==> src/rtl/bnn_ctrl_if.sv <==
// Handshake/bus bundle between the BNN controller and its datapath/weight loader.
interface bnn_ctrl_if #(
  parameter int AW = 4
);
  logic          ena;
  logic          load_en;
  logic [3:0]    nibble;
  logic          start;
  logic [7:0]    x_in;
  logic [3:0]    y_in;
  logic          wr_en;
  logic [AW-1:0] wr_addr;
  logic [7:0]    wr_data;
  logic [7:0]    x_hold;
  logic          l1_cap;
  logic          l2_cap;
  logic          done;
  logic [3:0]    result;
  logic          busy;
  logic [7:0]    chk;

  modport master (
    output ena, load_en, nibble, start, x_in, y_in,
    input  wr_en, wr_addr, wr_data, x_hold, l1_cap, l2_cap, done, result, busy, chk
  );

  modport slave (
    input  ena, load_en, nibble, start, x_in, y_in,
    output wr_en, wr_addr, wr_data, x_hold, l1_cap, l2_cap, done, result, busy, chk
  );
endinterface

==> src/rtl/bnn_ctrl.sv <==
// BNN sequencing controller: nibble-wise weight loading and a fixed 3-cycle inference.
// Optional feature macro: BNN_CTRL_CHKSUM_EN (XOR checksum of written weight bytes on chk).
module bnn_ctrl #(
  parameter int NUM_NEURONS = 12,
  parameter int AW          = 4
) (
  input  logic       clk,
  input  logic       rst_n,
  bnn_ctrl_if.slave  bus
);

  typedef enum logic [2:0] {
    IDLE  = 3'd0,
    LD_HI = 3'd1,
    L1    = 3'd2,
    L2    = 3'd3,
    DONE  = 3'd4
  } state_t;

  state_t        state_r;
  logic [AW-1:0] load_ptr_r;
  logic [3:0]    lo_buf_r;
  logic [7:0]    x_hold_r;
  logic [3:0]    result_r;
  logic          wr_en_r;
  logic [AW-1:0] wr_addr_r;
  logic [7:0]    wr_data_r;
  logic          l1_cap_r;
  logic          l2_cap_r;
  logic          done_r;
  logic          busy_r;
  logic [AW-1:0] ptr_next_s;
  logic [7:0]    byte_s;

  // Next load pointer (wrapping at the bank size) and the byte being assembled.
  always_comb begin
    ptr_next_s = load_ptr_r + AW'(1);
    if (load_ptr_r == AW'(NUM_NEURONS - 1)) begin
      ptr_next_s = {AW{1'b0}};
    end else begin
      ptr_next_s = load_ptr_r + AW'(1);
    end
    byte_s = {bus.nibble, lo_buf_r};
  end

  // Controller FSM; strobes are registered so each lines up with its state's cycle.
  always_ff @(posedge clk) begin
    if (!rst_n) begin
      state_r    <= IDLE;
      load_ptr_r <= {AW{1'b0}};
      lo_buf_r   <= 4'h0;
      x_hold_r   <= 8'h00;
      result_r   <= 4'h0;
      wr_en_r    <= 1'b0;
      wr_addr_r  <= {AW{1'b0}};
      wr_data_r  <= 8'h00;
      l1_cap_r   <= 1'b0;
      l2_cap_r   <= 1'b0;
      done_r     <= 1'b0;
      busy_r     <= 1'b0;
    end else if (!bus.ena) begin
      // Frozen: state and data hold, strobes forced low.
      wr_en_r  <= 1'b0;
      l1_cap_r <= 1'b0;
      l2_cap_r <= 1'b0;
      done_r   <= 1'b0;
    end else begin
      wr_en_r  <= 1'b0;
      l1_cap_r <= 1'b0;
      l2_cap_r <= 1'b0;
      done_r   <= 1'b0;
      case (state_r)
        IDLE: begin
          if (bus.load_en) begin
            lo_buf_r <= bus.nibble;
            state_r  <= LD_HI;
            busy_r   <= 1'b1;
          end else if (bus.start) begin
            x_hold_r <= bus.x_in;
            l1_cap_r <= 1'b1;
            state_r  <= L1;
            busy_r   <= 1'b1;
          end else begin
            busy_r   <= 1'b0;
          end
        end
        LD_HI: begin
          if (bus.load_en) begin
            wr_en_r    <= 1'b1;
            wr_addr_r  <= load_ptr_r;
            wr_data_r  <= byte_s;
            load_ptr_r <= ptr_next_s;
            state_r    <= IDLE;
            busy_r     <= 1'b0;
          end else begin
            busy_r     <= 1'b1;
          end
        end
        L1: begin
          l2_cap_r <= 1'b1;
          state_r  <= L2;
          busy_r   <= 1'b1;
        end
        L2: begin
          // Result is captured as DONE is entered so it is valid while done is high.
          result_r <= bus.y_in;
          done_r   <= 1'b1;
          state_r  <= DONE;
          busy_r   <= 1'b1;
        end
        DONE: begin
          state_r <= IDLE;
          busy_r  <= 1'b0;
        end
        default: begin
          state_r <= IDLE;
          busy_r  <= 1'b0;
        end
      endcase
    end
  end

`ifdef BNN_CTRL_CHKSUM_EN
  logic [7:0] chk_r;

  // Checksum follows the write strobe; a write to neuron 0 restarts it.
  always_ff @(posedge clk) begin
    if (!rst_n) begin
      chk_r <= 8'h00;
    end else if (bus.ena && (state_r == LD_HI) && bus.load_en) begin
      if (load_ptr_r == {AW{1'b0}}) begin
        chk_r <= byte_s;
      end else begin
        chk_r <= chk_r ^ byte_s;
      end
    end else begin
      chk_r <= chk_r;
    end
  end

  assign bus.chk = chk_r;
`else
  assign bus.chk = 8'h00;
`endif

  assign bus.wr_en   = wr_en_r;
  assign bus.wr_addr = wr_addr_r;
  assign bus.wr_data = wr_data_r;
  assign bus.x_hold  = x_hold_r;
  assign bus.l1_cap  = l1_cap_r;
  assign bus.l2_cap  = l2_cap_r;
  assign bus.done    = done_r;
  assign bus.result  = result_r;
  assign bus.busy    = busy_r;

endmodule

==> src/flat_wrapper.sv <==
// flat-port wrapper written by rule: the top's interface ports become plain ports
module bnn_ctrl_flat 
#(
  parameter int NUM_NEURONS = 12,
  parameter int AW          = 4
)
  (clk, rst_n, bus_ena, bus_load_en, bus_nibble, bus_start, bus_x_in, bus_y_in, bus_wr_en, bus_wr_addr, bus_wr_data, bus_x_hold, bus_l1_cap, bus_l2_cap, bus_done, bus_result, bus_busy, bus_chk);
  bnn_ctrl_if #(.AW(AW)) bus_i ();
  input  logic clk;
  input  logic rst_n;
  input wire logic [$bits(bus_i.ena)-1:0] bus_ena;
  input wire logic [$bits(bus_i.load_en)-1:0] bus_load_en;
  input wire logic [$bits(bus_i.nibble)-1:0] bus_nibble;
  input wire logic [$bits(bus_i.start)-1:0] bus_start;
  input wire logic [$bits(bus_i.x_in)-1:0] bus_x_in;
  input wire logic [$bits(bus_i.y_in)-1:0] bus_y_in;
  output wire logic [$bits(bus_i.wr_en)-1:0] bus_wr_en;
  output wire logic [$bits(bus_i.wr_addr)-1:0] bus_wr_addr;
  output wire logic [$bits(bus_i.wr_data)-1:0] bus_wr_data;
  output wire logic [$bits(bus_i.x_hold)-1:0] bus_x_hold;
  output wire logic [$bits(bus_i.l1_cap)-1:0] bus_l1_cap;
  output wire logic [$bits(bus_i.l2_cap)-1:0] bus_l2_cap;
  output wire logic [$bits(bus_i.done)-1:0] bus_done;
  output wire logic [$bits(bus_i.result)-1:0] bus_result;
  output wire logic [$bits(bus_i.busy)-1:0] bus_busy;
  output wire logic [$bits(bus_i.chk)-1:0] bus_chk;
  assign bus_i.ena = bus_ena;
  assign bus_i.load_en = bus_load_en;
  assign bus_i.nibble = bus_nibble;
  assign bus_i.start = bus_start;
  assign bus_i.x_in = bus_x_in;
  assign bus_i.y_in = bus_y_in;
  assign bus_wr_en = bus_i.wr_en;
  assign bus_wr_addr = bus_i.wr_addr;
  assign bus_wr_data = bus_i.wr_data;
  assign bus_x_hold = bus_i.x_hold;
  assign bus_l1_cap = bus_i.l1_cap;
  assign bus_l2_cap = bus_i.l2_cap;
  assign bus_done = bus_i.done;
  assign bus_result = bus_i.result;
  assign bus_busy = bus_i.busy;
  assign bus_chk = bus_i.chk;
  bnn_ctrl #(.NUM_NEURONS(NUM_NEURONS), .AW(AW)) u_core (.clk(clk), .rst_n(rst_n), .bus(bus_i));
endmodule
==> config.mk <==
export PLATFORM = ihp-sg13g2
export DESIGN_NAME = bnn_ctrl_flat
export DESIGN_NICKNAME = d
export VERILOG_FILES = /design/src/rtl/bnn_ctrl_if.sv /design/src/rtl/bnn_ctrl.sv /design/src/flat_wrapper.sv
export SDC_FILE = /design/constraint.sdc
export NUM_CORES = 1
export LEC_CHECK = 0
export BUFFER_PORTS_ARGS = -buffer_cell sg13g2_buf_2
export CORE_MARGIN = 17
export CORE_UTILIZATION = 53
export DETAILED_ROUTE_END_ITERATION = 10
export PLACE_DENSITY = 0.81
export SLEW_MARGIN = 20
export SYNTH_ARGS = -nofsm -noshare
export SYNTH_HDL_FRONTEND = slang
export SYNTH_SLANG_ARGS = --single-unit
export TNS_END_PERCENT = 1
==> constraint.sdc <==
create_clock -name clk -period 1.4 [get_ports clk]
set_clock_uncertainty 0.05 [all_clocks]
set_input_delay 0.21 -clock clk [delete_from_list [all_inputs] [get_ports clk]]
set_output_delay 0.21 -clock clk [all_outputs]
set_load 0.005 [all_outputs]
==> ihp-sg13g2_excerpts/config.mk <==
# From ihp-sg13g2/config.mk (excerpt)
# A value set with ?= is a default, which the design's own settings replace.
export DONT_USE_CELLS += \
sg13g2_lgcp_1 \
sg13g2_sighold \
sg13g2_slgcp_1 \
sg13g2_dfrbp_2
export IO_PLACER_V ?= Metal2
export IO_PLACER_H ?= Metal3
export CORE_MARGIN ?= 17.5
export PLACE_DENSITY ?= 0.65
export MIN_ROUTING_LAYER    ?= Metal2
export MAX_ROUTING_LAYER    ?= Metal5
==> ihp-sg13g2_excerpts/tech.lef <==
# From ihp-sg13g2/lef/sg13g2_tech.lef (excerpt)
LAYER Metal2
  TYPE ROUTING ;
  DIRECTION VERTICAL ;
  PITCH 0.48 ;
  WIDTH 0.20 ;
END Metal2
LAYER Metal3
  TYPE ROUTING ;
  DIRECTION HORIZONTAL ;
  PITCH 0.42 ;
  WIDTH 0.20 ;
END Metal3
LAYER Metal4
  TYPE ROUTING ;
  DIRECTION VERTICAL ;
  PITCH 0.48 ;
  WIDTH 0.20 ;
END Metal4
LAYER Metal5
  TYPE ROUTING ;
  DIRECTION HORIZONTAL ;
  PITCH 0.42 ;
  WIDTH 0.20 ;
END Metal5
# From ihp-sg13g2/lef/sg13g2_stdcell.lef (excerpt)
SITE CoreSite
  CLASS CORE ;
  SIZE 0.48 BY 3.78 ;
END CoreSite
==> ihp-sg13g2_excerpts/setRC.tcl <==
# From ihp-sg13g2/setRC.tcl (excerpt)
# Resistance in kohm and capacitance in pF, per um of wire. Final timing uses extracted values instead.
set_layer_rc -layer Metal2 -resistance 2.53519E-03 -capacitance 1.69121E-04
set_layer_rc -layer Metal3 -resistance 1.54329E-03 -capacitance 1.82832E-04
set_layer_rc -layer Metal4 -resistance 6.31424E-04 -capacitance 1.66454E-04
set_layer_rc -layer Metal5 -resistance 6.84051E-04 -capacitance 8.57431E-05
set_wire_rc -signal -resistance 2.07259E-03 -capacitance 1.73072E-04
set_wire_rc -clock -resistance 2.48603E-03 -capacitance 1.44812E-04
==> ihp-sg13g2_excerpts/cells.lib <==
/* An excerpt, not the whole library; the values are those that the flow read. Cells: for some kinds
   of gate, the type with the most instances after synthesis of the first run. Some cells of the
   worst setup path after synthesis of the first run are included. Some of that path's arcs have
   their delay table, in full. Where several tables fit an arc's edges, the slowest sets its delay;
   tables that set no delay on this path are left out. The other tables are samples, cut to their
   first index points. Everything else is left out. */
/* ihp-sg13g2/lib/sg13g2_stdcell_typ_1p20V_25C.lib */
library (sg13g2_stdcell_typ_1p20V_25C) {
  delay_model : table_lookup;
  capacitive_load_unit (1,pf);
  leakage_power_unit : "1pW";
  time_unit : "1ns";
  voltage_unit : "1V";
  nom_temperature : 25;
  nom_voltage : 1.2;
  operating_conditions (sg13g2_stdcell_typ_1p20V_25C) {
    process : 1;
    temperature : 25;
    voltage : 1.2;
  }
  power_lut_template (POWER_7x7ds1) {
    variable_1 : input_transition_time;
    variable_2 : total_output_net_capacitance;
  }
  lu_table_template (TIMING_DELAY_7x7ds1) {
    variable_1 : input_net_transition;
    variable_2 : total_output_net_capacitance;
  }
  power_lut_template (passive_POWER_7x1ds1) {
    variable_1 : input_transition_time;
  }
  cell (sg13g2_and2_1) {
    area : 9.072;
    cell_leakage_power : 137.61;
    pin (X) {
      direction : "output";
      function : "(A*B)";
    }
    pin (A) {
      direction : "input";
      capacitance : 0.00254256;
    }
    pin (B) {
      direction : "input";
      capacitance : 0.00253612;
    }
  }
  cell (sg13g2_buf_1) {
    area : 7.2576;
    cell_leakage_power : 110.317;
    pin (X) {
      direction : "output";
      function : "A";
    }
    pin (A) {
      direction : "input";
      capacitance : 0.00226339;
    }
  }
  cell (sg13g2_buf_8) {
    area : 23.5872;
    pin (X) {
      direction : "output";
      function : "A";
      timing () {
        related_pin : "A";
        timing_sense : positive_unate;
        timing_type : combinational;
        cell_fall (TIMING_DELAY_7x7ds1) {
          index_1 ("0.0186, 0.0966, 0.174, 0.3294, 0.6408, 1.263, 2.5074");
          index_2 ("0.001, 0.1872, 0.312, 0.5184, 0.864, 1.44, 2.4");
          values ( \
            "0.0630408, 0.128584, 0.164302, 0.222447, 0.319423, 0.480942, 0.749679", \
            "0.100198, 0.166951, 0.202729, 0.260967, 0.357986, 0.519298, 0.787991", \
            "0.124937, 0.193854, 0.229647, 0.287936, 0.384826, 0.546217, 0.814808", \
            "0.160674, 0.234479, 0.270332, 0.328381, 0.425315, 0.58644, 0.855168", \
            "0.209615, 0.292884, 0.329405, 0.386781, 0.483137, 0.643491, 0.912004", \
            "0.270826, 0.368124, 0.405768, 0.465241, 0.5607, 0.720198, 0.98756", \
            "0.347584, 0.465706, 0.509064, 0.569767, 0.666411, 0.82741, 1.09411" \
          );
        }
      }
    }
    pin (A) {
      direction : "input";
      capacitance : 0.00856578;
    }
  }
  cell (sg13g2_dfrbpq_1) {
    area : 48.9888;
    cell_leakage_power : 510.516;
    pin (Q) {
      direction : "output";
      function : "IQ";
      timing () {
        related_pin : "CLK";
        timing_sense : non_unate;
        timing_type : rising_edge;
        cell_fall (TIMING_DELAY_7x7ds1) {
          index_1 ("0.0186, 0.0966, 0.174, 0.3294, 0.6408, 1.263, 2.5074");
          index_2 ("0.001, 0.0234, 0.039, 0.0648, 0.108, 0.18, 0.3");
          values ( \
            "0.154285, 0.209118, 0.243731, 0.300859, 0.396453, 0.555453, 0.820278", \
            "0.191894, 0.246853, 0.281603, 0.338701, 0.434144, 0.593605, 0.857955", \
            "0.217177, 0.272107, 0.306819, 0.363899, 0.459339, 0.618299, 0.883161", \
            "0.253708, 0.308658, 0.343414, 0.400468, 0.495945, 0.654813, 0.919667", \
            "0.304544, 0.359502, 0.394272, 0.451322, 0.546755, 0.705678, 0.97054", \
            "0.373717, 0.428682, 0.463415, 0.520528, 0.615938, 0.774976, 1.03977", \
            "0.460282, 0.51517, 0.549932, 0.607023, 0.702482, 0.861511, 1.12629" \
          );
        }
      }
    }
    pin (CLK) {
      direction : "input";
      capacitance : 0.00276968;
      internal_power () {
        rise_power (passive_POWER_7x1ds1) {
          index_1 ("0.0186, 0.0966");
          values ( \
            "0.0110468, 0.0106605" \
          );
        }
      }
    }
    pin (D) {
      direction : "input";
      capacitance : 0.00141962;
    }
    pin (RESET_B) {
      direction : "input";
      capacitance : 0.00508666;
    }
    ff (IQ,IQN) {
      clear : "RESET_B'";
      clocked_on : "CLK";
      next_state : "D";
    }
  }
  cell (sg13g2_mux2_1) {
    area : 18.144;
    cell_leakage_power : 246.339;
    pin (X) {
      direction : "output";
      function : "(!S*A0)+(S*A1)";
      timing () {
        related_pin : "S";
        timing_sense : negative_unate;
        timing_type : combinational;
        when : "(A0 * !A1)";
        cell_fall (TIMING_DELAY_7x7ds1) {
          index_1 ("0.0186, 0.0966, 0.174, 0.3294, 0.6408, 1.263, 2.5074");
          index_2 ("0.001, 0.0234, 0.039, 0.0648, 0.108, 0.18, 0.3");
          values ( \
            "0.138607, 0.204684, 0.240811, 0.299048, 0.395457, 0.555442, 0.821987", \
            "0.171992, 0.237997, 0.274246, 0.332492, 0.428918, 0.58914, 0.855724", \
            "0.193266, 0.259153, 0.295551, 0.353757, 0.450214, 0.610351, 0.876965", \
            "0.223782, 0.289763, 0.326061, 0.384371, 0.480781, 0.640974, 0.90745", \
            "0.268417, 0.334422, 0.370815, 0.429111, 0.525507, 0.685743, 0.952196", \
            "0.330238, 0.396961, 0.433315, 0.491585, 0.588106, 0.748273, 1.01484", \
            "0.412935, 0.481315, 0.517845, 0.576458, 0.672935, 0.833431, 1.0999" \
          );
        }
      }
      internal_power () {
        related_pin : "S";
        rise_power (POWER_7x7ds1) {
          index_1 ("0.0186, 0.0966");
          index_2 ("0.001, 0.0234, 0.039");
          values ( \
            "0.00907677, 0.00945737, 0.00948487", \
            "0.00898543, 0.00934673, 0.00940513" \
          );
        }
      }
    }
    pin (A0) {
      direction : "input";
      capacitance : 0.00278055;
    }
    pin (A1) {
      direction : "input";
      capacitance : 0.00288461;
    }
    pin (S) {
      direction : "input";
      capacitance : 0.00505031;
    }
  }
}
# Word-level counts from Yosys, hierarchy flattened
# Cells that the tools add are included.
dict set report totals {
  ff_bits 40
  latchBits 0
  ramBits 0
  rom_bits 0
  input_bits 21
  output_inout_bits 37
  elab_cells 45
  mem_count 0
}
dict set report op_classes {
  add_sub_neg 1
  multipliers 0
  n_div 0
  order_cmp 0
  n_eq_ne 6
  shifts 0
  mux 12
  bitwise 4
  n_reduce_logical 10
}
# op count
set ops {}
lappend ops {{$pmux W3 S4} 1}
lappend ops {{$reduce_and A3 Y1} 4}
lappend ops {{$mux W3} 3}
lappend ops {{$eq A3 B2 Y1 const B} 2}
lappend ops {{$mux W1} 6}
lappend ops {{$add A4 B1 Y4 const B} 1}
lappend ops {{$eq A4 B4 Y1 const B} 1}
lappend ops {{$mux W4} 1}
lappend ops {{$not A1 Y1} 4}
lappend ops {{$reduce_and A2 Y1} 2}
lappend ops {{$reduce_and A4 Y1} 1}
lappend ops {{$reduce_or A4 Y1} 1}
lappend ops {{$eq A3 B1 Y1 const B} 1}
lappend ops {{$logic_not A3 Y1} 1}
lappend ops {{$ne A3 B3 Y1 const B} 1}
lappend ops {{$pmux W1 S3} 1}
lappend ops {{$ne A2 B2 Y1 const B} 1}
lappend ops {{$reduce_or A2 Y1} 1}

# Depth between registers and ports, before layout
# Gate-level depths: netlist of the first run.
dict set report logic_depth {
  word_depth 3
  mapped_depth 6
  ltp_nobuf 3
}

# Worst setup path before layout of the first run
# Ideal clock, no wire load.
dict set report synth_timing {
  kind {register to register}
  start {register u_core.state_r[1]}
  end {register u_core.x_hold_r[0] (netlist: u_core.bus.x_hold[0])}
  setup_ps 122
  t_arrival_ps 1019
  required_time_ps 1228
  path_slack_ps 208
  path_stages_with_launch 6
  n_path_buf 2
  synth_period_minus_slack_ps 1192
  cell_sequence {dfrbpq_1 -> buf_8 -> or2_1 -> buf_4 -> nor4_2 -> mux2_1}
}
dict set report synth_via {
  elab_chain_len 2
}
# item line
set synth_lines {}
lappend synth_lines {{start: declaration} bnn_ctrl.sv:20} ;# state_t state_r;
lappend synth_lines {{start signal: assignment} bnn_ctrl.sv:49} ;# state_r <= IDLE;
lappend synth_lines {{start signal: assignment} bnn_ctrl.sv:76} ;# state_r <= LD_HI;
lappend synth_lines {{start signal: assignment} bnn_ctrl.sv:81} ;# state_r <= L1;
lappend synth_lines {{$logic_not A3 Y1} bnn_ctrl.sv:72} ;# case (state_r)
lappend synth_lines {{$reduce_and A4 Y1 (no source line)} --}
lappend synth_lines {{end signal: assignment} bnn_ctrl.sv:79} ;# x_hold_r <= bus.x_in;
lappend synth_lines {{end: declaration} bnn_ctrl.sv:23} ;# logic [7:0] x_hold_r;
# No other way between the ends.
# A chain may end at the register's enable or synchronous reset.

# Final worst setup path of the first run
dict set report layout_timing {
  start {register u_core.state_r[2]}
  end {register u_core.x_hold_r[0] (netlist: u_core.bus.x_hold[0])}
}
# The elaborated chain is that of the path after synthesis.

# The excerpt's cells in the synthesized netlist of the first run
# cell count area_um2
set synth_cells_by_type {}
lappend synth_cells_by_type {dfrbpq_1 40 1959.6}
lappend synth_cells_by_type {and2_1 39 353.8}
lappend synth_cells_by_type {mux2_1 28 508.0}
lappend synth_cells_by_type {buf_1 17 123.4}
lappend synth_cells_by_type {buf_8 1 23.6}
lappend synth_cells_by_type {{other types (21)} 67 606.0}
lappend synth_cells_by_type {total 192 3574.4}

# Slew, load and delay along the worst setup path after synthesis of the first run
# Ideal clock, no wire load.
dict set report synth_path_start {
  kind {register to register}
  launch_clk_at_ns 0.0000
}
# cell arc edges in_slew_ns output_load_pF cell_delay_ns t_out_ns
set synth_arcs {}
lappend synth_arcs {dfrbpq_1 {CLK to Q} {rise to fall} 0.0000 0.0084 0.1635 0.1635}
lappend synth_arcs {buf_8 {A to X} {fall to fall} 0.0358 0.0253 0.0798 0.2433}
lappend synth_arcs {or2_1 {A to X} {fall to fall} 0.0256 0.0036 0.1027 0.3460}
lappend synth_arcs {buf_4 {A to X} {fall to fall} 0.0296 0.0255 0.0848 0.4308}
lappend synth_arcs {nor4_2 {C to Y} {fall to rise} 0.0345 0.0434 0.3512 0.7819}
lappend synth_arcs {mux2_1 {S to X} {rise to fall} 0.4158 0.0014 0.2374 1.0193}
dict set report synth_capture {
  t_arrival_ns 1.0193
  required_time_ns 1.2277
  path_slack_ns 0.2084
}

==> results of run 1 <==
## layout make-up
| type | instances | area, sq um | share of cell area, % |
|---|---|---|---|
| flip-flops and latches | 40 | 1960 | 44.5 |
| multi-input cells | 122 | 1380 | 31.4 |
| repair buffers | 63 | 546 | 12.4 |
| tie cells | 48 | 348 | 7.91 |
| clock buffers | 9 | 131 | 2.97 |
| inverters | 7 | 38.1 | 0.865 |
## registers in the layout, summed over array words and instances (netlist names)
name / count
u_core.bus.busy: 1
u_core.bus.done: 1
u_core.bus.l1_cap: 1
u_core.bus.l2_cap: 1
u_core.bus.result: 4
u_core.bus.wr_addr: 4
u_core.bus.wr_data: 8
u_core.bus.wr_en: 1
u_core.bus.x_hold: 8
u_core.lo_buf_r: 4
u_core.load_ptr_r: 4
u_core.state_r: 3
## worst max path at each step
stage	from	end	depth (start not counted)
detailed placement	u_core.state_r[2]	u_core.bus.x_hold[7]	4
global route	u_core.state_r[2]	u_core.bus.x_hold[7]	4
finish	u_core.state_r[2]	u_core.bus.x_hold[0]	4
floorplan	u_core.state_r[1]	u_core.bus.x_hold[0]	5
global placement	bus_ena	u_core.bus.x_hold[6]	5
CTS	u_core.state_r[2]	u_core.bus.x_hold[7]	4
## layout by cell type (no fill, tap or decap)
master    Yosys  layout
buf_4         1       9
nand2b_1      1       1
nand3_1       6       6
a221oi_1      1       1
tiehi         1      40
buf_1        17      14
inv_1         7       7
mux2_1       28      28
o21ai_1       7       7
a21o_1        1       1
nor4_2        1       1
nand4_1       1       1
or3_1         4       4
dfrbpq_1     40      40
nand2_1       5       5
nor3_2        1       1
nor2_1       10      10
nor3_1        5       5
and2_1       39      39
a21oi_1       6       6
and3_1        1       1
or2_1         1       1
buf_2         2      49
tielo         1       8
nor2b_1       4       4
## worst max-delay path, cell delays in order, from the launching register on
cell and delay (ps):
dfrbpq_1 220, or2_1 200, nor4_2 160, buf_1 240, mux2_1 210
## logic make-up after synthesis
| group | count (synthesis) | share of synthesized area, % |
|---|---|---|
| compound gates | 15 | 4.06 |
| buf+inv | 28 | 6.09 |
| flops | 40 | 54.8 |
| mux | 28 | 14.2 |
| other cells | 2 | 0.406 |
| simple gates | 79 | 20.4 |
## power breakdown
group / internal [W] / switching [W]
clock: 0.000235 / 0.000241
combinational: 0.0000629 / 0.0000714
sequential: 0.00158 / 0.00000847
## through the flow
step	std cells	utilization, %	setup slack [ps]
2_1_floorplan	238	-	208
3_3_place_gp	280	66.0	243
3_5_place_dp	280	66.0	215
4_1_cts	289	68.0	204
5_1_grt	289	68.0	133
6_report	289	68.0	201
## per-layer routing
layer | share of wire [%] | global-route usage (%) | vias up
Metal1 | - | - | 801
Metal2 | 55 | 17.7 | 633
Metal3 | 44 | 9.83 | 21
Metal4 | 1.8 | 0 | 0
Metal5 | 0 | 0 | -
==> results.md, run 1 <==
* Total GRT Usage at 6.61%
* Hold path depth at 3
* Max-cap violations at 0
* Root Buffer: buf_4
* Port Buffer Count at 49
* Largest fanout on the critical path at 8
* Setup TNS at 0 ps
* Setup CP Type: register to register
* Reg2Reg Setup Slack at 200 ps
* Syn_area_per_cell at 18.6 sq um
* Seq/Total Area, Yosys at 54.8%
* Worst endpoint required time at 1460 ps
* ANT cells at 0
* Number of synthesized register bits at 40
* Slew HR at 86.7%
* Die W at 116 microns
* Worst Hold End: u_core.bus.result[3]
* Unrepaired setup endpoints after global routing: false
* Ys flop type: dfrbpq_1
* Synth Instances at 192
* Most frequent cells after synthesis: 40 x dfrbpq_1, 39 x and2_1, 28 x mux2_1
* Arr. time, crit path at 1250 ps
* Site Rows at 21
* Worst-path clk slew at 40 ps
* I/O pin count at 58
* GP Congestion at 0.499
* WL/cell at 21.0 microns
* Via-to-Cell Ratio at 5.03
* Total clock sinks at 40
* Worst hold start: bus_y_in[3]
* Yosys cell types at 26
* Number of well taps at 0
* Clock buffer depth at 2
* DRT Pass-1 Iters at 4
* DRT Metal2 WL at 3310 microns
* Worst-Skew Late Latency at 230 ps
* Antenna viol nets, final at 0
* Pin count of the biggest net entering global routing at 9
* Max-fanout violation count at 0
* # fillers at 311
* Post-CTS Hold Buffers at 0
* Synth area leaders: dfrbpq_1 55%, mux2_1 14%, and2_1 9.9%, buf_1 3.5%, nor2_1 2.0%
* Synth top area share at 54.8%
* Vias in the first global route at 1575
* Die area at 13500 sq um
* Metal4 WL at 112 microns
* DRC violation count after routing at 0
* Maximum vdd ir drop at 2.91 mV
* R2R Path End: u_core.bus.x_hold[0]
* Pwr/cell area at 498 nW/um^2
* Final setup fails at 0
* Layout area overhead at 23.2%
* Crit end category: register
* DRT iter0 DRCs at 78
* Worst R2R Start: u_core.state_r[2]
* LEAKAGE at 153 nW
* DP Wirelength at 4760 microns
* CTS tree: done
* Gates resized, CTS repair at 0
* Power Total at 0.00219 W
* Fin area at 4410 sq um
* Hold Vio Cnt, Final at 0
* Die height at 116 microns
* CP Launch Type: register
* Syn. warnings at 1
* First-pass GRT wire length at 9770 microns
* Highest clock rate at 834 MHz
* Worst r2r path cells at 4
* Post-Syn Area at 3570 sq um
* Max Slew Vio Count at 0
* Share of cells above drive strength 1 at 20.8%
* CTS buffer count at 9
* Setup Fix Bufs, Post-CTS at 0
* Worst-Margin Slew at 333 ps
* Initial Utilization at 55.2%
* Gr ovfl total at 0
* Hold slack at 108 ps
* Most numerous cell in the Yosys netlist: dfrbpq_1
* Synth area leader: dfrbpq_1
* Final period demand of the worst path at 1200 ps
* Worst Hold Class: input port to register
* Area of placed instances at 4270 sq um
* Tcrit/Tclk final at 85.6%
* Metal3 wire len at 2650 microns
* Status: finished clean
* H-tree Lvls at 3
* Routed WL at 6070 microns
* Initial antenna violation count at 0
* Nets at 312
* Overall via count from detail_route at 1455
* Core ar. at 6480 sq um
Note: power is estimated with default switching activity, not from simulation.
==> inputs of run 2 (changes only) <==
==> constraint.sdc (replaced) <==
create_clock -name clk -period 1.27 [get_ports clk]
set_clock_uncertainty 0.05 [all_clocks]
set_input_delay 0.1905 -clock clk [delete_from_list [all_inputs] [get_ports clk]]
set_output_delay 0.1905 -clock clk [all_outputs]
set_load 0.005 [all_outputs]
==> run 2 against run 1 <==
Critical path depth is the same. Maximum frequency grew 0.26%. Combinational power grew 12%. Highest routed layer unchanged.
==> results.md, run 2 (synthesis gave the netlist of run 1 again) <==
* Site Rows at 21 (unchanged)
* Pin count of the biggest net entering global routing at 9 (unchanged)
* Gr ovfl total at 0 (unchanged)
* Max-fanout violation count at 0 (unchanged)
* Maximum vdd ir drop at 3.76 mV (+29%)
* Worst-Margin Slew at 235 ps (-98.9 ps)
* Critical path depth in cells at 4 (unchanged)
* Slew HR at 90.6% (+3.9 points)
* Fin area at 4410 sq um (unchanged)
* Via-to-Cell Ratio at 4.99 (-0.89%)
* DRC violation count after routing at 0 (unchanged)
* ANT cells at 0 (unchanged)
* Pwr/cell area at 548 nW/um^2 (+9.9%)
* Arr. time, crit path at 1250 ps (about the same)
* Post-CTS Hold Buffers at 0 (unchanged)
* Overall via count from detail_route at 1442 (-0.89%)
* Unrepaired setup endpoints after global routing: false
* Total clock sinks at 40 (unchanged)
* DRT Metal2 WL at 3330 microns (+0.54%)
* Worst-path clk slew at 40 ps (about the same)
* H-tree Lvls at 3 (unchanged)
* Worst Hold Class: input port to register
* Worst-Skew Late Latency at 220 ps (about the same)
* Status: finished clean
* Port Buffer Count at 49 (unchanged)
* Nets at 312 (unchanged)
* Vias in the first global route at 1551 (-1.5%)
* Core ar. at 6480 sq um (unchanged)
* Highest routed layer: Metal4
* Metal3 wire len at 2670 microns (+0.91%)
* Setup Fix Bufs, Post-CTS at 0 (unchanged)
* Gates resized, CTS repair at 0 (unchanged)
* Slowest Stage Delay on Critical Path at 250 ps (about the same)
* Final period demand of the worst path at 1200 ps (-3.10 ps)
* Metal4 WL at 84 microns (-25%)
* Total GRT Usage at 6.51% (-0.11 points)
* Crit end category: register
* Tcrit/Tclk final at 94.1% (+8.5 points)
* Die height at 116 microns (unchanged)
* Final setup fails at 0 (unchanged)
* Initial antenna violation count at 0 (unchanged)
* Worst endpoint required time at 1330 ps (-130 ps)
* Hold path depth at 3 (unchanged)
* Antenna viol nets, final at 0 (unchanged)
* Largest fanout on the critical path at 8 (unchanged)
* Buf+Inv Stages, Crit Path at 1 (unchanged)
* Share of cells above drive strength 1 at 20.8% (unchanged)
* Area of placed instances at 4270 sq um (unchanged)
* Number of well taps at 0 (unchanged)
* Setup CP Type: register to register
* CTS tree: done
* Slowest cell on crit path: buf_1
* Initial Utilization at 55.2% (unchanged)
* DP Wirelength at 4880 microns (+2.4%)
* Clock buffer depth at 2 (unchanged)
* Commonest non-fill, non-tap cell in the layout: buf_2
* WL/cell at 21.0 microns (+0.23%)
* CTS buffer count at 9 (unchanged)
* GP Congestion at 0.498 (-0.10%)
* Setup TNS at 0 ps (unchanged)
* CP Launch Type: register
* DRT iter0 DRCs at 48 (-38%)
* Root Buffer: buf_4
* Layout area overhead at 23.2% (unchanged)
* I/O pin count at 58 (unchanged)
* Die W at 116 microns (unchanged)
* Routed WL at 6080 microns (+0.23%)
* LEAKAGE at 150 nW (-2.1%)
* Worst r2r path cells at 4 (unchanged)
* DRT Pass-1 Iters at 4 (unchanged)
* First-pass GRT wire length at 9720 microns (-0.51%)
* Max-cap violations at 0 (unchanged)
* Max Slew Vio Count at 0 (unchanged)
* Sequence of cells on the critical path: or2_1, nor4_2, buf_1, mux2_1
* Crit-path leading delay family: simple AND/OR/NAND/NOR gates
* Highest clock rate at 836 MHz (+0.26%)
* Die area at 13500 sq um (unchanged)
* Most frequent cells in the layout: 49 x buf_2, 40 x dfrbpq_1, 40 x tiehi
* Hold Vio Cnt, Final at 0 (unchanged)
==> run 2: cell counts in the layout (fill, tap and decap cells not counted) <==
No cell type changed its count.
==> run 2: cell type report <==
type / instances / area, sq um
fill: 324 / 2070
clock buffer: 9 / 131
sequential: 40 / 1960
inverter: 7 / 38.1
tie: 48 / 348
multi-input combinational: 122 / 1380
timing repair buffer: 63 / 546
==> run 2: final timing paths <==
check                                             to               from  slack [ps]
worst min-delay path            u_core.bus.result[3]        bus_y_in[3]          90
worst max register to register  u_core.bus.x_hold[5]  u_core.state_r[2]          70
worst min register to register       u_core.bus.busy    u_core.bus.busy         240
worst max-delay path            u_core.bus.x_hold[5]  u_core.state_r[2]          70
==> run 2: power breakdown <==
part	internal [W]	switching (W)	total (W)
clock network	0.000259	0.000259	0.000518
registers	0.00174	0.00000805	0.00174
logic	0.0000691	0.0000804	0.000150
total	0.00207	0.000347	0.00241
==> run 2: routing by layer <==
metal	track usage (%)	vias up
Metal1	-	806
Metal2	16.7	622
Metal3	10.2	14
Metal4	0	0
Metal5	0	-
==> run 2: metrics by stage <==
stage          utilization (%)  power, W  setup WS, ps  hold slack, ps  std cells
2_1_floorplan                -   0.00187          78.4             224        238
3_3_place_gp              66.0   0.00191           122             228        280
3_5_place_dp              66.0   0.00191          77.9             231        280
4_1_cts                   68.0   0.00243          72.6            79.0        289
5_1_grt                   68.0   0.00250          15.3            72.6        289
6_report                  68.0   0.00241          74.5            91.6        289
==> run 2: worst register-to-register path, delay by kind of cell, from the launching register on <==
family | cells | stage delay [ps]
buffers and inverters | 1 | 250
multiplexers | 1 | 220
flip-flops | 1 | 220
AND/OR/NAND/NOR | 2 | 350
==> inputs of run 3 (changes only) <==
--- a/config.mk
+++ b/config.mk
@@ -7,9 +7,11 @@
 export LEC_CHECK = 0
 export BUFFER_PORTS_ARGS = -buffer_cell sg13g2_buf_2
 export CORE_MARGIN = 17
-export CORE_UTILIZATION = 53
+export CORE_UTILIZATION = 54
+export CTS_BUF_LIST = sg13g2_buf_2
+export CTS_CLUSTER_SIZE = 8
 export DETAILED_ROUTE_END_ITERATION = 10
-export PLACE_DENSITY = 0.81
+export PLACE_DENSITY = 0.83
 export SLEW_MARGIN = 20
 export SYNTH_ARGS = -nofsm -noshare
 export SYNTH_HDL_FRONTEND = slang
==> run 3 against run 2 <==
Flip-flop and latch count unchanged. Combinational power hardly changed. First-iteration DRC count rose by 6.3%. Total power down 5.5%. Final cell count down 0.35%. Critical path depth did not move. Critical path type unchanged.
==> results.md, run 3 (synthesis gave the netlist of run 1 again) <==
* Pin count of the biggest net entering global routing at 9 (unchanged)
* Root Buffer: buf_2
* Gr ovfl total at 0 (unchanged)
* CTS buffer count at 9 (unchanged)
* Die height at 115 microns (-0.65%)
* Max Slew Vio Count at 0 (unchanged)
* Clock buffer depth at 2 (unchanged)
* Most frequent cells in the layout: 61 x buf_2, 40 x dfrbpq_1, 40 x tiehi
* Setup TNS at 0 ps (unchanged)
* Sequence of cells on the critical path: or2_1, nor4_2, buf_2, mux2_1
* Die W at 115 microns (-0.65%)
* DP Wirelength at 4810 microns (-1.4%)
* Slowest cell on crit path: dfrbpq_1
* Setup CP Type: register to register
* Number of well taps at 0 (unchanged)
* DRT Metal2 WL at 3310 microns (-0.60%)
* Worst Hold Class: input port to register
* # fillers at 322 (-0.62%)
* CTS tree: done
* Metal4 WL at 119 microns (+42%)
* Hold slack at 63.5 ps (-28.1 ps)
* Finished Layout Cells at 288 (-0.35%)
* DRT Pass-1 Iters at 4 (unchanged)
* Worst-Skew Late Latency at 250 ps (+30 ps)
* Final setup fails at 0 (unchanged)
* GP Congestion at 0.495 (-0.70%)
* Slowest Stage Delay on Critical Path at 230 ps (-20 ps)
* Commonest non-fill, non-tap cell in the layout: buf_2
* Initial antenna violation count at 0 (unchanged)
* First-pass GRT wire length at 9660 microns (-0.67%)
* WL/cell at 20.8 microns (-1.1%)
* Status: finished clean
* Placed cells at 279 (-0.36%)
* Layout area overhead at 21.8%
* Unrepaired setup endpoints after global routing: false
* Tcrit/Tclk final at 87.8% (-6.4 points)
* Slew HR at 91.1% (+0.42 points)
* Arr. time, crit path at 1200 ps (-50 ps)
* Highest clock rate at 897 MHz (+7.3%)
* Pwr/cell area at 523 nW/um^2 (-4.4%)
* Largest fanout on the critical path at 8 (unchanged)
* Total clock sinks at 40 (unchanged)
* Worst-Margin Slew at 224 ps (-10.6 ps)
* Hold Vio Cnt, Final at 0 (unchanged)
* Initial Utilization at 55.8% (+0.66 points)
* DRT iter0 DRCs at 51 (+6.3%)
* Max-cap violations at 0 (unchanged)
* I/O pin count at 58 (unchanged)
* Routed WL at 6000 microns (-1.4%)
* Site Rows at 21 (unchanged)
* Antenna viol nets, final at 0 (unchanged)
* Maximum vdd ir drop at 5.48 mV (+46%)
* DRC violation count after routing at 0 (unchanged)
* Worst endpoint required time at 1350 ps (+20 ps)
* Nets at 311 (-0.32%)
* Overall via count from detail_route at 1453 (+0.76%)
* Core ar. at 6400 sq um (-1.2%)
* Vias in the first global route at 1565 (+0.90%)
* LEAKAGE at 149 nW (-1.1%)
* ANT cells at 0 (unchanged)
* Port Buffer Count at 49 (unchanged)
* Setup Fix Bufs, Post-CTS at 0 (unchanged)
* H-tree Lvls at 3 (unchanged)
* Share of cells above drive strength 1 at 21.9% (+1.1 points)
* Via-to-Cell Ratio at 5.05 (+1.1%)
* Crit end category: register
* CP Launch Type: register
* Worst-path clk slew at 60 ps (+20 ps)
* Die area at 13300 sq um (-1.3%)
* Total GRT Usage at 6.44% (-0.072 points)
* Final period demand of the worst path at 1110 ps (-80.9 ps)
* Max-fanout violation count at 0 (unchanged)
* Metal3 wire len at 2570 microns (-3.8%)
## run 3: cell types whose count changed in the layout (fill, tap and decap cells not counted)
cell	before	now
buf_1	14	10
buf_2	49	61
buf_4	9	0
## run 3: per-layer routing
metal   global-route usage (%)  share of wire, %
Metal2                    17.0                55
Metal3                    9.72                43
Metal4                       0               2.0
Metal5                       0                 0
## run 3: repair_timing
item,in CTS,in global routing
hold endpoints to repair,0,0
resized for setup,0,1
setup endpoints to repair,0,2
hold buffers,0,0
## run 3: per-stage QoR
step                total power, W  setup WS (ps)  util [%]  area, sq um
floorplan                  0.00187           78.4         -         3910
global placement           0.00191            127      66.7         4270
detailed placement         0.00191           85.5      66.7         4270
CTS                        0.00229           71.2      68.0         4350
global route               0.00236           84.6      68.0         4350
finish                     0.00228            155      68.0         4350
## run 3: power by group
group          total [W]  switching (W)  internal [W]
Combinational   0.000149      0.0000794     0.0000694
Clock           0.000395       0.000255      0.000139
Sequential       0.00174     0.00000799       0.00173
Total            0.00228       0.000343       0.00194
## run 3: cell type report
class,count,area (sq um),area share [%]
tie cells,48,348,8.00
multi-input cells,122,1380,31.8
repair buffers,62,544,12.5
flip-flops and latches,40,1960,45.0
clock buffers,9,81.6,1.87
inverters,7,38.1,0.875
## run 3: final timing paths
path / from / endpoint / slack, ps / depth (start not counted)
min: bus_y_in[3] / u_core.bus.result[3] / 60 / 3
max reg2reg: u_core.state_r[2] / u_core.bus.x_hold[1] / 160 / 4
min reg2reg: u_core.bus.busy / u_core.bus.busy / 240 / 2
max: u_core.state_r[2] / u_core.bus.x_hold[1] / 160 / 4
## run 3: worst max-delay path, delay by kind of cell, from the launching register on
kind                   cells  cell delay [ps]
buffers and inverters      1              180
AND/OR/NAND/NOR            2              360
multiplexers               1              180
flip-flops                 1              230
